--- src/rtl/nts_api_router.sv ---
// Routes one external register access to one of NUM_SLAVES register banks through a base/stop address map.
// Slaves may acknowledge with variable latency. Unmapped addresses and ack timeouts complete with an error response.
module nts_api_router #(
    parameter int                                NUM_SLAVES       = 6,
    parameter int                                ADDR_WIDTH       = 12,
    parameter int                                SLAVE_ADDR_WIDTH = 8,
    parameter int                                DATA_WIDTH       = 32,
    parameter logic [NUM_SLAVES*ADDR_WIDTH-1:0] MAP_BASE = {12'h0F0, 12'h0C0, 12'h080, 12'h020, 12'h010, 12'h000},
    parameter logic [NUM_SLAVES*ADDR_WIDTH-1:0] MAP_STOP = {12'h3FF, 12'h0FF, 12'h0BF, 12'h02F, 12'h01F, 12'h00F},
    parameter int                                TIMEOUT          = 15,
    parameter logic [DATA_WIDTH-1:0]             ERROR_DATA       = 32'hDEAD_BEEF
) (
    input  logic                             i_clk,
    input  logic                             i_areset,
    output logic                             o_busy,
    input  logic                             i_ext_cs,
    input  logic                             i_ext_we,
    input  logic [ADDR_WIDTH-1:0]            i_ext_address,
    input  logic [DATA_WIDTH-1:0]            i_ext_write_data,
    output logic [DATA_WIDTH-1:0]            o_ext_read_data,
    output logic                             o_ext_read_data_valid,
    output logic                             o_ext_error,
    output logic                             o_ext_dropped,
    output logic [NUM_SLAVES-1:0]            o_int_cs,
    output logic                             o_int_we,
    output logic [SLAVE_ADDR_WIDTH-1:0]      o_int_address,
    output logic [DATA_WIDTH-1:0]            o_int_write_data,
    input  logic [NUM_SLAVES*DATA_WIDTH-1:0] i_int_read_data,
    input  logic [NUM_SLAVES-1:0]            i_int_ack
);

    localparam int CNT_W = 8;

    typedef enum logic [2:0] {
        S_IDLE,
        S_DECODE,
        S_ISSUE,
        S_WAIT,
        S_RESPOND
    } state_t;

    state_t                        r_state;
    logic                          r_we;
    logic [ADDR_WIDTH-1:0]         r_addr;
    logic [DATA_WIDTH-1:0]         r_wdata;
    logic [NUM_SLAVES-1:0]         r_sel;
    logic [CNT_W-1:0]              r_cnt;
    logic [NUM_SLAVES-1:0]         r_int_cs;
    logic                          r_int_we;
    logic [SLAVE_ADDR_WIDTH-1:0]   r_int_addr;
    logic [DATA_WIDTH-1:0]         r_int_wdata;
    logic [DATA_WIDTH-1:0]         r_rdata;
    logic                          r_valid;
    logic                          r_error;
    logic                          r_dropped;

    logic [NUM_SLAVES-1:0]         w_sel;
    logic [ADDR_WIDTH-1:0]         w_off;
    logic                          w_hit;
    logic                          w_ovf;
    logic                          w_ack;
    logic [DATA_WIDTH-1:0]         w_rdata;

    // Scan downward so the lowest matching index overwrites any higher one.
    always_comb begin
        w_sel = '0;
        w_off = '0;
        w_hit = 1'b0;
        for (int k = NUM_SLAVES - 1; k >= 0; k--) begin
            if (r_addr >= MAP_BASE[k*ADDR_WIDTH +: ADDR_WIDTH] &&
                r_addr <= MAP_STOP[k*ADDR_WIDTH +: ADDR_WIDTH]) begin
                w_hit    = 1'b1;
                w_sel    = '0;
                w_sel[k] = 1'b1;
                w_off    = r_addr - MAP_BASE[k*ADDR_WIDTH +: ADDR_WIDTH];
            end
        end
    end

    assign w_ovf = (w_off >> SLAVE_ADDR_WIDTH) != '0;
    assign w_ack = |(i_int_ack & r_sel);

    always_comb begin
        w_rdata = '0;
        for (int k = 0; k < NUM_SLAVES; k++) begin
            if (r_sel[k]) w_rdata = w_rdata | i_int_read_data[k*DATA_WIDTH +: DATA_WIDTH];
        end
    end

    always_ff @(posedge i_clk) begin
        if (i_areset) begin
            r_state     <= S_IDLE;
            r_we        <= 1'b0;
            r_addr      <= '0;
            r_wdata     <= '0;
            r_sel       <= '0;
            r_cnt       <= '0;
            r_int_cs    <= '0;
            r_int_we    <= 1'b0;
            r_int_addr  <= '0;
            r_int_wdata <= '0;
            r_rdata     <= '0;
            r_valid     <= 1'b0;
            r_error     <= 1'b0;
            r_dropped   <= 1'b0;
        end else begin
            r_dropped <= i_ext_cs && (r_state != S_IDLE);
            r_int_cs  <= '0;
            r_valid   <= 1'b0;
            r_error   <= 1'b0;
            r_rdata   <= '0;
            case (r_state)
                S_IDLE: begin
                    if (i_ext_cs) begin
                        r_we    <= i_ext_we;
                        r_addr  <= i_ext_address;
                        r_wdata <= i_ext_write_data;
                        r_state <= S_DECODE;
                    end
                end
                S_DECODE: begin
                    if (w_hit && !w_ovf) begin
                        r_sel       <= w_sel;
                        r_int_cs    <= w_sel;
                        r_int_we    <= r_we;
                        r_int_addr  <= w_off[SLAVE_ADDR_WIDTH-1:0];
                        r_int_wdata <= r_wdata;
                        r_cnt       <= '0;
                        r_state     <= S_ISSUE;
                    end else begin
                        r_valid <= 1'b1;
                        r_error <= 1'b1;
                        r_rdata <= r_we ? '0 : ERROR_DATA;
                        r_state <= S_RESPOND;
                    end
                end
                S_ISSUE, S_WAIT: begin
                    if (w_ack || (r_state == S_WAIT && r_cnt == CNT_W'(TIMEOUT))) begin
                        r_valid     <= 1'b1;
                        r_error     <= !w_ack;
                        r_rdata     <= r_we ? '0 : (w_ack ? w_rdata : ERROR_DATA);
                        r_sel       <= '0;
                        r_int_we    <= 1'b0;
                        r_int_addr  <= '0;
                        r_int_wdata <= '0;
                        r_state     <= S_RESPOND;
                    end else if (r_state == S_ISSUE) begin
                        r_state <= S_WAIT;
                    end else begin
                        r_cnt <= r_cnt + 1'b1;
                    end
                end
                S_RESPOND: r_state <= S_IDLE;
                default:   r_state <= S_IDLE;
            endcase
        end
    end

    assign o_busy                = (r_state != S_IDLE);
    assign o_ext_read_data       = r_rdata;
    assign o_ext_read_data_valid = r_valid;
    assign o_ext_error           = r_error;
    assign o_ext_dropped         = r_dropped;
    assign o_int_cs              = r_int_cs;
    assign o_int_we              = r_int_we;
    assign o_int_address         = r_int_addr;
    assign o_int_write_data      = r_int_wdata;

endmodule

--- config.mk ---
export PLATFORM = asap7
export DESIGN_NAME = nts_api_router
export DESIGN_NICKNAME = d
export VERILOG_FILES = /design/src/rtl/nts_api_router.sv
export SDC_FILE = /design/constraint.sdc
export NUM_CORES = 1
export LEC_CHECK = 0
export ABC_AREA = 1
export BUFFER_PORTS_ARGS = -buffer_cell BUFx4_ASAP7_75t_R
export CAP_MARGIN = 20
export CORE_ASPECT_RATIO = 1.25
export CORE_MARGIN = 2
export CORE_UTILIZATION = 50
export CORNER = TC
export DETAILED_ROUTE_END_ITERATION = 10
export HOLD_SLACK_MARGIN = 2.0
export PLACE_DENSITY = 0.81
export RECOVER_POWER = 100
export SLEW_MARGIN = 0
export SYNTH_ARGS = -nofsm -noshare
export SYNTH_HDL_FRONTEND = slang
export SYNTH_SLANG_ARGS = --single-unit
--- constraint.sdc ---
# times in ps, capacitances in fF
create_clock -name i_clk -period 330 [get_ports i_clk]
set_input_delay 66 -clock i_clk [delete_from_list [all_inputs] [get_ports i_clk]]
set_output_delay 66 -clock i_clk [all_outputs]
set_load 2 [all_outputs]
==> results of run 1 <==
## power groups by stage
stage | clock (mW) | combinational, mW | sequential (mW)
6_report | 0.513 | 1.10 | 0.770
5_1_grt | 0.533 | 1.15 | 0.775
4_1_cts | 0.518 | 1.09 | 0.770
3_5_place_dp | 0 | 1.09 | 0.788
3_3_place_gp | 0 | 1.08 | 0.788
2_1_floorplan | 0 | 0.864 | 0.782
## cell usage in the layout, fill, tap and decap left out
cell type,instances
NOR2x2,4
NOR2x1,35
OA21x2,6
INVx6,4
OR3x1,15
NAND3x1,19
OA211x2,46
BUFx4,329
INVx2,2
NAND2x2,2
CKINVDCx6p67,4
AO22x1,80
OAI21x1,22
DFFHQNx1,144
NOR3x1,3
INVx1,116
INVx3,2
AND4x1,2
BUFx3,24
INVx5,3
AND3x1,13
BUFx24,1
BUFx6f,7
BUFx10,17
AND2x2,10
AO21x1,52
OR4x1,47
NAND2x1,89
AOI22x1,10
AOI21x1,91
BUFx2,5
AOI221x1,8
XOR2x2,3
## per-layer routing
| metal | routed length [um] | part of all wire [%] | track usage (%) | up-vias |
|---|---|---|---|---|
| M5 | 224 | 6.6 | 4.11 | 0 |
| M4 | 515 | 15 | 6.29 | 168 |
| M3 | 1510 | 45 | 20.5 | 695 |
| M1 | - | - | - | 3731 |
| M7 | 0 | 0 | 0 | - |
| M6 | 0 | 0 | 0 | 0 |
| M2 | 1140 | 34 | 22.1 | 5091 |
## final timing paths
kind | to | slack [ps] | depth (start not counted)
max | o_int_write_data[31] | 9 | 8
min | o_ext_dropped | 10 | 2
max reg2reg | o_int_write_data[31] | 9 | 8
min reg2reg | o_int_write_data[3] | 65 | 2
## state kept, by name, summed over array words and instances (netlist names)
register               count
o_ext_read_data           32
o_int_write_data          32
r_wdata                   32
r_addr                    12
o_int_address              8
r_cnt                      8
o_int_cs                   6
r_sel                      6
r_state                    3
o_ext_dropped              1
o_ext_error                1
o_ext_read_data_valid      1
o_int_we                   1
r_we                       1
## final cells by class
cell class | instances | area, um2
fillers | 1162 | 66.1
multi-input cells | 557 | 61.4
flip-flops and latches | 144 | 42.0
repair buffers | 364 | 37.1
inverters | 118 | 5.19
clock buffers | 19 | 3.88
well taps | 122 | 3.56
clock inverters | 13 | 2.32
## synth_stat cells (13+ instances only)
cell type	instances
OA211x2	46
OR3x1	15
AO22x1	80
AOI21x1	91
OR4x1	47
NOR2x1	35
OAI21x1	22
BUFx2	63
NAND2x1	89
AND3x1	13
NAND3x1	19
INVx1	118
DFFHQNx1	144
AO21x1	52
## timing repair
action,4_1_cts,5_1_grt
setup buffers,0,6
endpoints found under the setup margin,0,44
gates resized for setup,0,4
hold buffers,0,0
## cells by family (layout without fill, tap and decap cells)
family,after synthesis,in the layout,synth area share (%)
compound gates,315,315,32.7
xor+xnor,3,3,0.422
buf+inv,191,514,9.33
flops,144,144,36.8
simple gates,239,239,20.7
==> metrics.csv, run 1 <==
metric,value,unit
num_io_pins,329,
rsz0062_at_grt,false,
clock_path_buffers,2,
utilization,70.2,%
comb_power_share,46.2,%
die_area,365,um2
relSlewSlack,38.3,%
portBuffers,328,
async_flop_share,0,%
hold_slack,10.1,ps
drive_gt1_share,38.6,%
ys_seq_area_share,36.8,%
leakage,152,nW
grt_max_degree,61,
initial_core_util,51.5,%
finalSetupViolations,0,
worstPathCellList,"BUFx3, NOR2x1, AND2x2, OAI21x1, NAND2x1, BUFx6f, OR4x1, AOI21x1",
worstSetupPathType,flip-flop to flip-flop,
synth_seq_cells,144,
hp-class,input port to flip-flop,
crit_fanout,28,
ys.flop_type,DFFHQNx1,
cts.sinks,144,
num_rows,61,
max_stage_delay,61,ps
wl,3400,um
p_switching,961,uW
clk_pin_slew,17,ps
switching_share,40.3,%
synth_area_leader_cell,DFFHQNx1,
ant_nets,0,
tightest_slew,197,ps
synth_area,114,um2
ys_warn_count,1,
cp-start-kind,flip-flop,
ir_drop,0.00673,V
crit_required,393,ps
nNetsFinal,1448,
finalMaxSlewViolations,0,
syn_to_final_growth,36.3,%
dpl-instance-area,149,um2
reg2reg_from,r_addr[7],
cts_tree,done,
dr.pass1.iters,4,
drcViolationCount,0,
max_freq,3.12,GHz
dp_hpwl,2640,um
finalCritPeriodShare,97.1,%
syn_inst,892,
critPathLaunch,r_addr[7],
yosysUniqueCellTypes,24,
path_delay_family,simple AND/OR/NAND/NOR gates,
fin_ws,9.42,ps
wl_per_cell,2.54,um
hold_viol,0,
core,221,um2
drt_iter0_drc,183,
fin_cells,1337,
syn_area_per_cell,0.128,um2
maxCapViolCount,0,
tns,0,ps
hp-start,i_ext_cs,
grt_usage,10.8,%
die_h,20.9,um
vias,9685,
overflow,0,
synth.area.top_cells,"DFFHQNx1 (37%), AOI21x1 (9.3%), AO22x1 (9.2%)",
skew,5.66,ps
synth_top_area_share,36.8,%
grt_pass1_wl,5010,um
ctsHtreeMaxLevel,4,
cp-end-kind,flip-flop,
post-route-min-period,321,ps
path_buf_inv,2,
p_int,1.42,mW
clockRootBuffer,BUFx4,
finalPower,2.38,mW
routed_via_density,7.24,
clock_latency,85,ps
p_seq_share,32.3,%
arrival,384,ps
placed_cells,1299,
p_clk_share,21.5,%
place_ws,8.98,ps
p_per_area,15300,nW/um2
die_w,17.5,um
place_congestion,0.570,
critPathSlowestCell,DFFHQNx1,
outcome,completed,
syn-num-nets,1138,
numCtsBuffers,17,
grt_pass1_vias,8840,
antennaDiodeCount,0,
finalInstanceArea,155,um2
No activity file was read; power rests on OpenSTA's default activity.
==> inputs of run 2 (changes only) <==
--- a/config.mk
+++ b/config.mk
@@ -16,6 +16,7 @@
 export HOLD_SLACK_MARGIN = 2.0
 export PLACE_DENSITY = 0.81
 export RECOVER_POWER = 100
+export REMOVE_ABC_BUFFERS = 1
 export SLEW_MARGIN = 0
 export SYNTH_ARGS = -nofsm -noshare
 export SYNTH_HDL_FRONTEND = slang
==> run 2 against run 1 <==
- sequential cell count stayed put
- highest routed layer unchanged
- final cell count is 0.37% lower
- sequential share of layout area is 0.22 points higher
- clock power is 3.9% lower
- die area stayed put
- sequential power hardly changed
- utilization is 0.57 points lower
==> metrics.csv, run 2 (synthesized netlist as in run 1, its figures left out) <==
metric,value,unit,change
outcome,completed,,
syn_to_final_growth,35.2,%,
die_w,17.5,um,unchanged
wl_m4,684,um,+33%
wl_per_cell,2.60,um,+2.5%
clockRootBuffer,BUFx4,,
leakage,151,nW,-0.81%
arrival,381,ps,-3 ps
p_per_area,15300,nW/um2,about the same
dpl-instance-area,149,um2,about the same
hold_viol,0,,unchanged
grt_pass1_vias,8821,,-0.21%
ir_drop,0.00701,V,+4.1%
worstSetupPathType,flip-flop to flip-flop,,
core,221,um2,unchanged
relSlewSlack,45.2,%,+6.9 points
clk_pin_slew,16,ps,about the same
place_congestion,0.608,,+6.6%
worstPathCellList,"NAND2x1, NOR2x2, NAND2x1, NAND2x2, AOI21x1, BUFx6f, BUFx2, NAND2x1, BUFx6f, AOI21x1",,
ant_nets,0,,unchanged
cp-end-kind,flip-flop,,
max_stage_delay,57,ps,-4 ps
cts.sinks,144,,unchanged
clock_latency,84,ps,about the same
routed_via_density,7.29,,+0.69%
finalSetupViolations,0,,unchanged
drcViolationCount,0,,unchanged
final_common_cell,BUFx4,,
nNetsFinal,1444,,-0.28%
path_buf_inv,3,,+1
crit_required,396,ps,+3 ps
crit_fanout,24,,-14%
crit_top_cell,NAND2x1,,
wl_m2,1200,um,+4.6%
die_area,365,um2,unchanged
final_cell_mix,"BUFx4 (329), DFFHQNx1 (144), INVx1 (117)",,
overflow,0,,unchanged
vias,9715,,+0.31%
hp-class,input port to flip-flop,,
drive_gt1_share,38.2,%,-0.42 points
die_h,20.9,um,unchanged
cp-start-kind,flip-flop,,
portBuffers,328,,unchanged
path_delay_family,simple AND/OR/NAND/NOR gates,,
finalInstanceArea,154,um2,-0.81%
post-route-min-period,315,ps,-5.63 ps
num_io_pins,329,,unchanged
initial_core_util,51.5,%,unchanged
ctsHtreeMaxLevel,4,,unchanged
dp_hpwl,2710,um,+2.4%
hold_slack,10.4,ps,+0.267 ps
grt_usage,11.1,%,+0.28 points
rsz0062_at_grt,false,,
maxCapViolCount,0,,unchanged
top_layer,M5,,
grt_pass1_wl,5130,um,+2.3%
route.m3.wl,1470,um,-2.8%
num_rows,61,,unchanged
wl,3470,um,+2.1%
antennaDiodeCount,0,,unchanged
finalCritPeriodShare,95.4,%,-1.7 points
critPathSlowestCell,DFFHQNx1,,
finalMaxSlewViolations,0,,unchanged
num-fill-cells,1161,,-0.086%
grt_max_degree,62,,+1.6%
max_freq,3.18,GHz,+1.8%
numCtsBuffers,17,,unchanged
drt_iter0_drc,188,,+2.7%
skew,5.44,ps,-0.222 ps
cts_tree,done,,
tightest_slew,175,ps,-22.0 ps
clock_path_buffers,2,,unchanged
dr.pass1.iters,6,,+2
[run 2: cell count changes in the layout (fill, tap and decap cells not counted), moves of 2 or more]
cell,change
INVx6,-2
INVx3,+3
CKINVDCx6p67,-4
BUFx3,-3
[run 2: per-stage QoR]
| stage | setup WS (ps) | std cells | util (%) | total power, mW | TNS (ps) |
|---|---|---|---|---|---|
| 5_1_grt | 3.73 | 1332 | 69.6 | 2.44 | 0 |
| 4_1_cts | 10.3 | 1330 | 69.6 | 2.37 | 0 |
| 3_3_place_gp | 21.2 | 1299 | 67.2 | 1.88 | 0 |
| 6_report | 15.0 | 1332 | 69.6 | 2.36 | 0 |
| 2_1_floorplan | -279 | 819 | - | 1.59 | -25040 |
| 3_5_place_dp | 17.7 | 1299 | 67.2 | 1.88 | 0 |
[run 2: path summary, 6_finish.rpt]
check,startpoint,end,slack (ps),depth (start not counted)
setup / recovery,r_addr[10],o_ext_read_data[16],15,10
hold / removal,i_int_read_data[24],o_ext_read_data[24],10,3
setup reg to reg,r_addr[10],o_ext_read_data[16],15,10
hold reg to reg,r_wdata[20],o_int_write_data[20],65,2
[run 2: power breakdown]
group	switching [mW]	internal (mW)	total [mW]	leakage [nW]
logic	0.661	0.443	1.10	111
clock network	0.217	0.276	0.493	7.28
registers	0.0637	0.703	0.767	31.9
[run 2: worst min-delay path: cells and delay by family]
family / cells / cell delay [ps]
compound gates: 2 / 19
buf+inv: 1 / 22
[run 2: repair_timing]
action,4_1_cts,5_1_grt
hold buffers,0,0
setup endpoints to repair,0,19
gates resized for setup,0,0
setup buffers,0,2
[run 2: layout make-up]
class | count | area, um2 | share of cell area [%]
clock buffer | 21 | 4.16 | 2.70
clock inverter | 10 | 1.12 | 0.728
inverter | 118 | 5.18 | 3.36
multi-input combinational | 557 | 61.3 | 39.8
sequential | 144 | 42.0 | 27.2
tap | 122 | 3.56 | 2.31
timing repair buffer | 360 | 36.8 | 23.9
[run 2: routing by layer]
layer	GRT usage (%)	vias to the layer above
M4	7.89	108
M1	-	3722
M6	0	0
M7	0	-
M5	2.79	0
M3	19.9	756
M2	24.0	5129
==> inputs of run 3 (changes only) <==
--- a/config.mk
+++ b/config.mk
@@ -12,6 +12,7 @@
 export CORE_MARGIN = 2
 export CORE_UTILIZATION = 50
 export CORNER = TC
+export CTS_BUF_LIST = BUFx2_ASAP7_75t_R BUFx4_ASAP7_75t_R BUFx8_ASAP7_75t_R
 export DETAILED_ROUTE_END_ITERATION = 10
 export HOLD_SLACK_MARGIN = 2.0
 export PLACE_DENSITY = 0.81
==> run 3 against run 2 <==
- critical endpoint unchanged
- clock skew rose by 0.13 ps
- sequential cell count did not move
- highest routed layer unchanged
- non-clock buffer count did not move
- count of clock-buffer cells in the layout fell by 2
- power fell by 4.2%
==> metrics.csv, run 3 (synthesized netlist as in run 1, its figures left out) <==
metric,value,unit,change
cts.repair.resized,0,,unchanged
clock_latency,79,ps,-5 ps
outcome,completed,,
portBuffers,328,,unchanged
finalPower,2.27,mW,-4.2%
numCtsBuffers,17,,unchanged
core,221,um2,unchanged
grt_usage,11.0,%,-0.019 points
max_freq,3.18,GHz,+0.12%
clockRootBuffer,BUFx4,,
die_w,17.5,um,unchanged
die_h,20.9,um,unchanged
antennaDiodeCount,0,,unchanged
cp-start-kind,flip-flop,,
num_rows,61,,unchanged
syn_to_final_growth,34.3,%,
hp-class,input port to flip-flop,,
clk_pin_slew,17,ps,+2 ps
utilization,69.1,%,-0.46 points
drive_gt1_share,38.2,%,unchanged
die_area,365,um2,unchanged
cp-end-kind,flip-flop,,
ir_drop,0.00695,V,-0.72%
finalCritPeriodShare,95.3,%,-0.11 points
final_cell_mix,"BUFx4 (329), DFFHQNx1 (144), INVx1 (117)",,
crit_fanout,24,,unchanged
drt_iter0_drc,180,,-4.3%
wl_per_cell,2.60,um,-0.17%
initial_core_util,51.5,%,unchanged
routed_via_density,7.27,,-0.33%
hold_viol,0,,unchanged
arrival,377,ps,-4 ps
grt_pass1_vias,8810,,-0.12%
overflow,0,,unchanged
drcViolationCount,0,,unchanged
relSlewSlack,46.4,%,+1.2 points
maxCapViolCount,0,,unchanged
grt_max_degree,62,,unchanged
finalSetupViolations,0,,unchanged
ctsHtreeMaxLevel,4,,unchanged
grt_pass1_wl,5120,um,-0.21%
place_congestion,0.608,,unchanged
crit_required,392,ps,-4 ps
cts.sinks,144,,unchanged
worstSetupPathType,flip-flop to flip-flop,,
vias,9683,,-0.33%
num_io_pins,329,,unchanged
skew,5.57,ps,+0.135 ps
cts_tree,done,,
post-route-min-period,315,ps,-0.368 ps
leakage,148,nW,-1.4%
tightest_slew,172,ps,-3.70 ps
finalMaxSlewViolations,0,,unchanged
final_common_cell,BUFx4,,
dr.pass1.iters,6,,unchanged
wl,3460,um,-0.17%
nNetsFinal,1444,,unchanged
dp_hpwl,2710,um,unchanged
p_per_area,14800,nW/um2,-3.6%
clock_path_buffers,2,,unchanged
ant_nets,0,,unchanged
rsz0062_at_grt,false,,
[run 3: cell types whose count changed in the layout (fill, tap and decap cells not counted), sizes merged]
cell | before | now
BUF | 381 | 379
INV | 127 | 129
[run 3: cell type report]
cell class	count	area, um2
sequential	144	42.0
fill	1162	68.4
tap	122	3.56
inverter	118	5.18
timing repair buffer	360	36.8
clock inverter	12	1.27
multi-input combinational	557	61.3
clock buffer	19	3.05
[run 3: critical path: stages (launching register included)]
cell	delay, ps
DFFHQNx1	59
NAND2x1	34
NOR2x2	21
NAND2x1	27
NAND2x2	16
AOI21x1	24
BUFx6f	25
BUFx2	20
NAND2x1	11
BUFx6f	32
AOI21x1	18
[run 3: timing repair]
| item | 4_1_cts | 5_1_grt |
|---|---|---|
| hold buffers | 0 | 0 |
| setup buffers | 0 | 2 |
| endpoints found under the setup margin | 0 | 20 |
[run 3: final timing paths]
kind	start	endpoint	slack, ps	cells past startpoint
setup reg to reg	r_addr[11]	o_ext_read_data[16]	15	10
hold / removal	i_ext_cs	o_ext_dropped	15	2
hold reg to reg	r_wdata[23]	o_int_write_data[23]	64	2
setup / recovery	r_addr[11]	o_ext_read_data[16]	15	10
[run 3: routing by layer]
metal	vias up	track usage, %	wire length, um
M1	3722	-	-
M2	5102	24.0	1200
M3	755	19.8	1470
M4	104	7.92	683
M5	0	2.79	116
M6	0	0	0
M7	-	0	0
[run 3: where the power goes]
group | switching [mW] | total [mW] | internal (mW)
combinational | 0.659 | 1.10 | 0.440
clock | 0.208 | 0.400 | 0.192
sequential | 0.0637 | 0.766 | 0.702
[run 3: per-stage QoR]
| stage | setup slack (ps) | instance area, um2 | TNS (ps) | hold slack, ps | instances |
|---|---|---|---|---|---|
| 2_1_floorplan | -279 | 109 | -25040 | 60.7 | 819 |
| 3_3_place_gp | 21.2 | 149 | 0 | 65.9 | 1299 |
| 3_5_place_dp | 17.7 | 149 | 0 | 66.0 | 1299 |
| 4_1_cts | 10.6 | 153 | 0 | 12.4 | 1330 |
| 5_1_grt | 3.48 | 153 | 0 | 9.07 | 1332 |
| 6_report | 15.4 | 153 | 0 | 15.0 | 1332 |
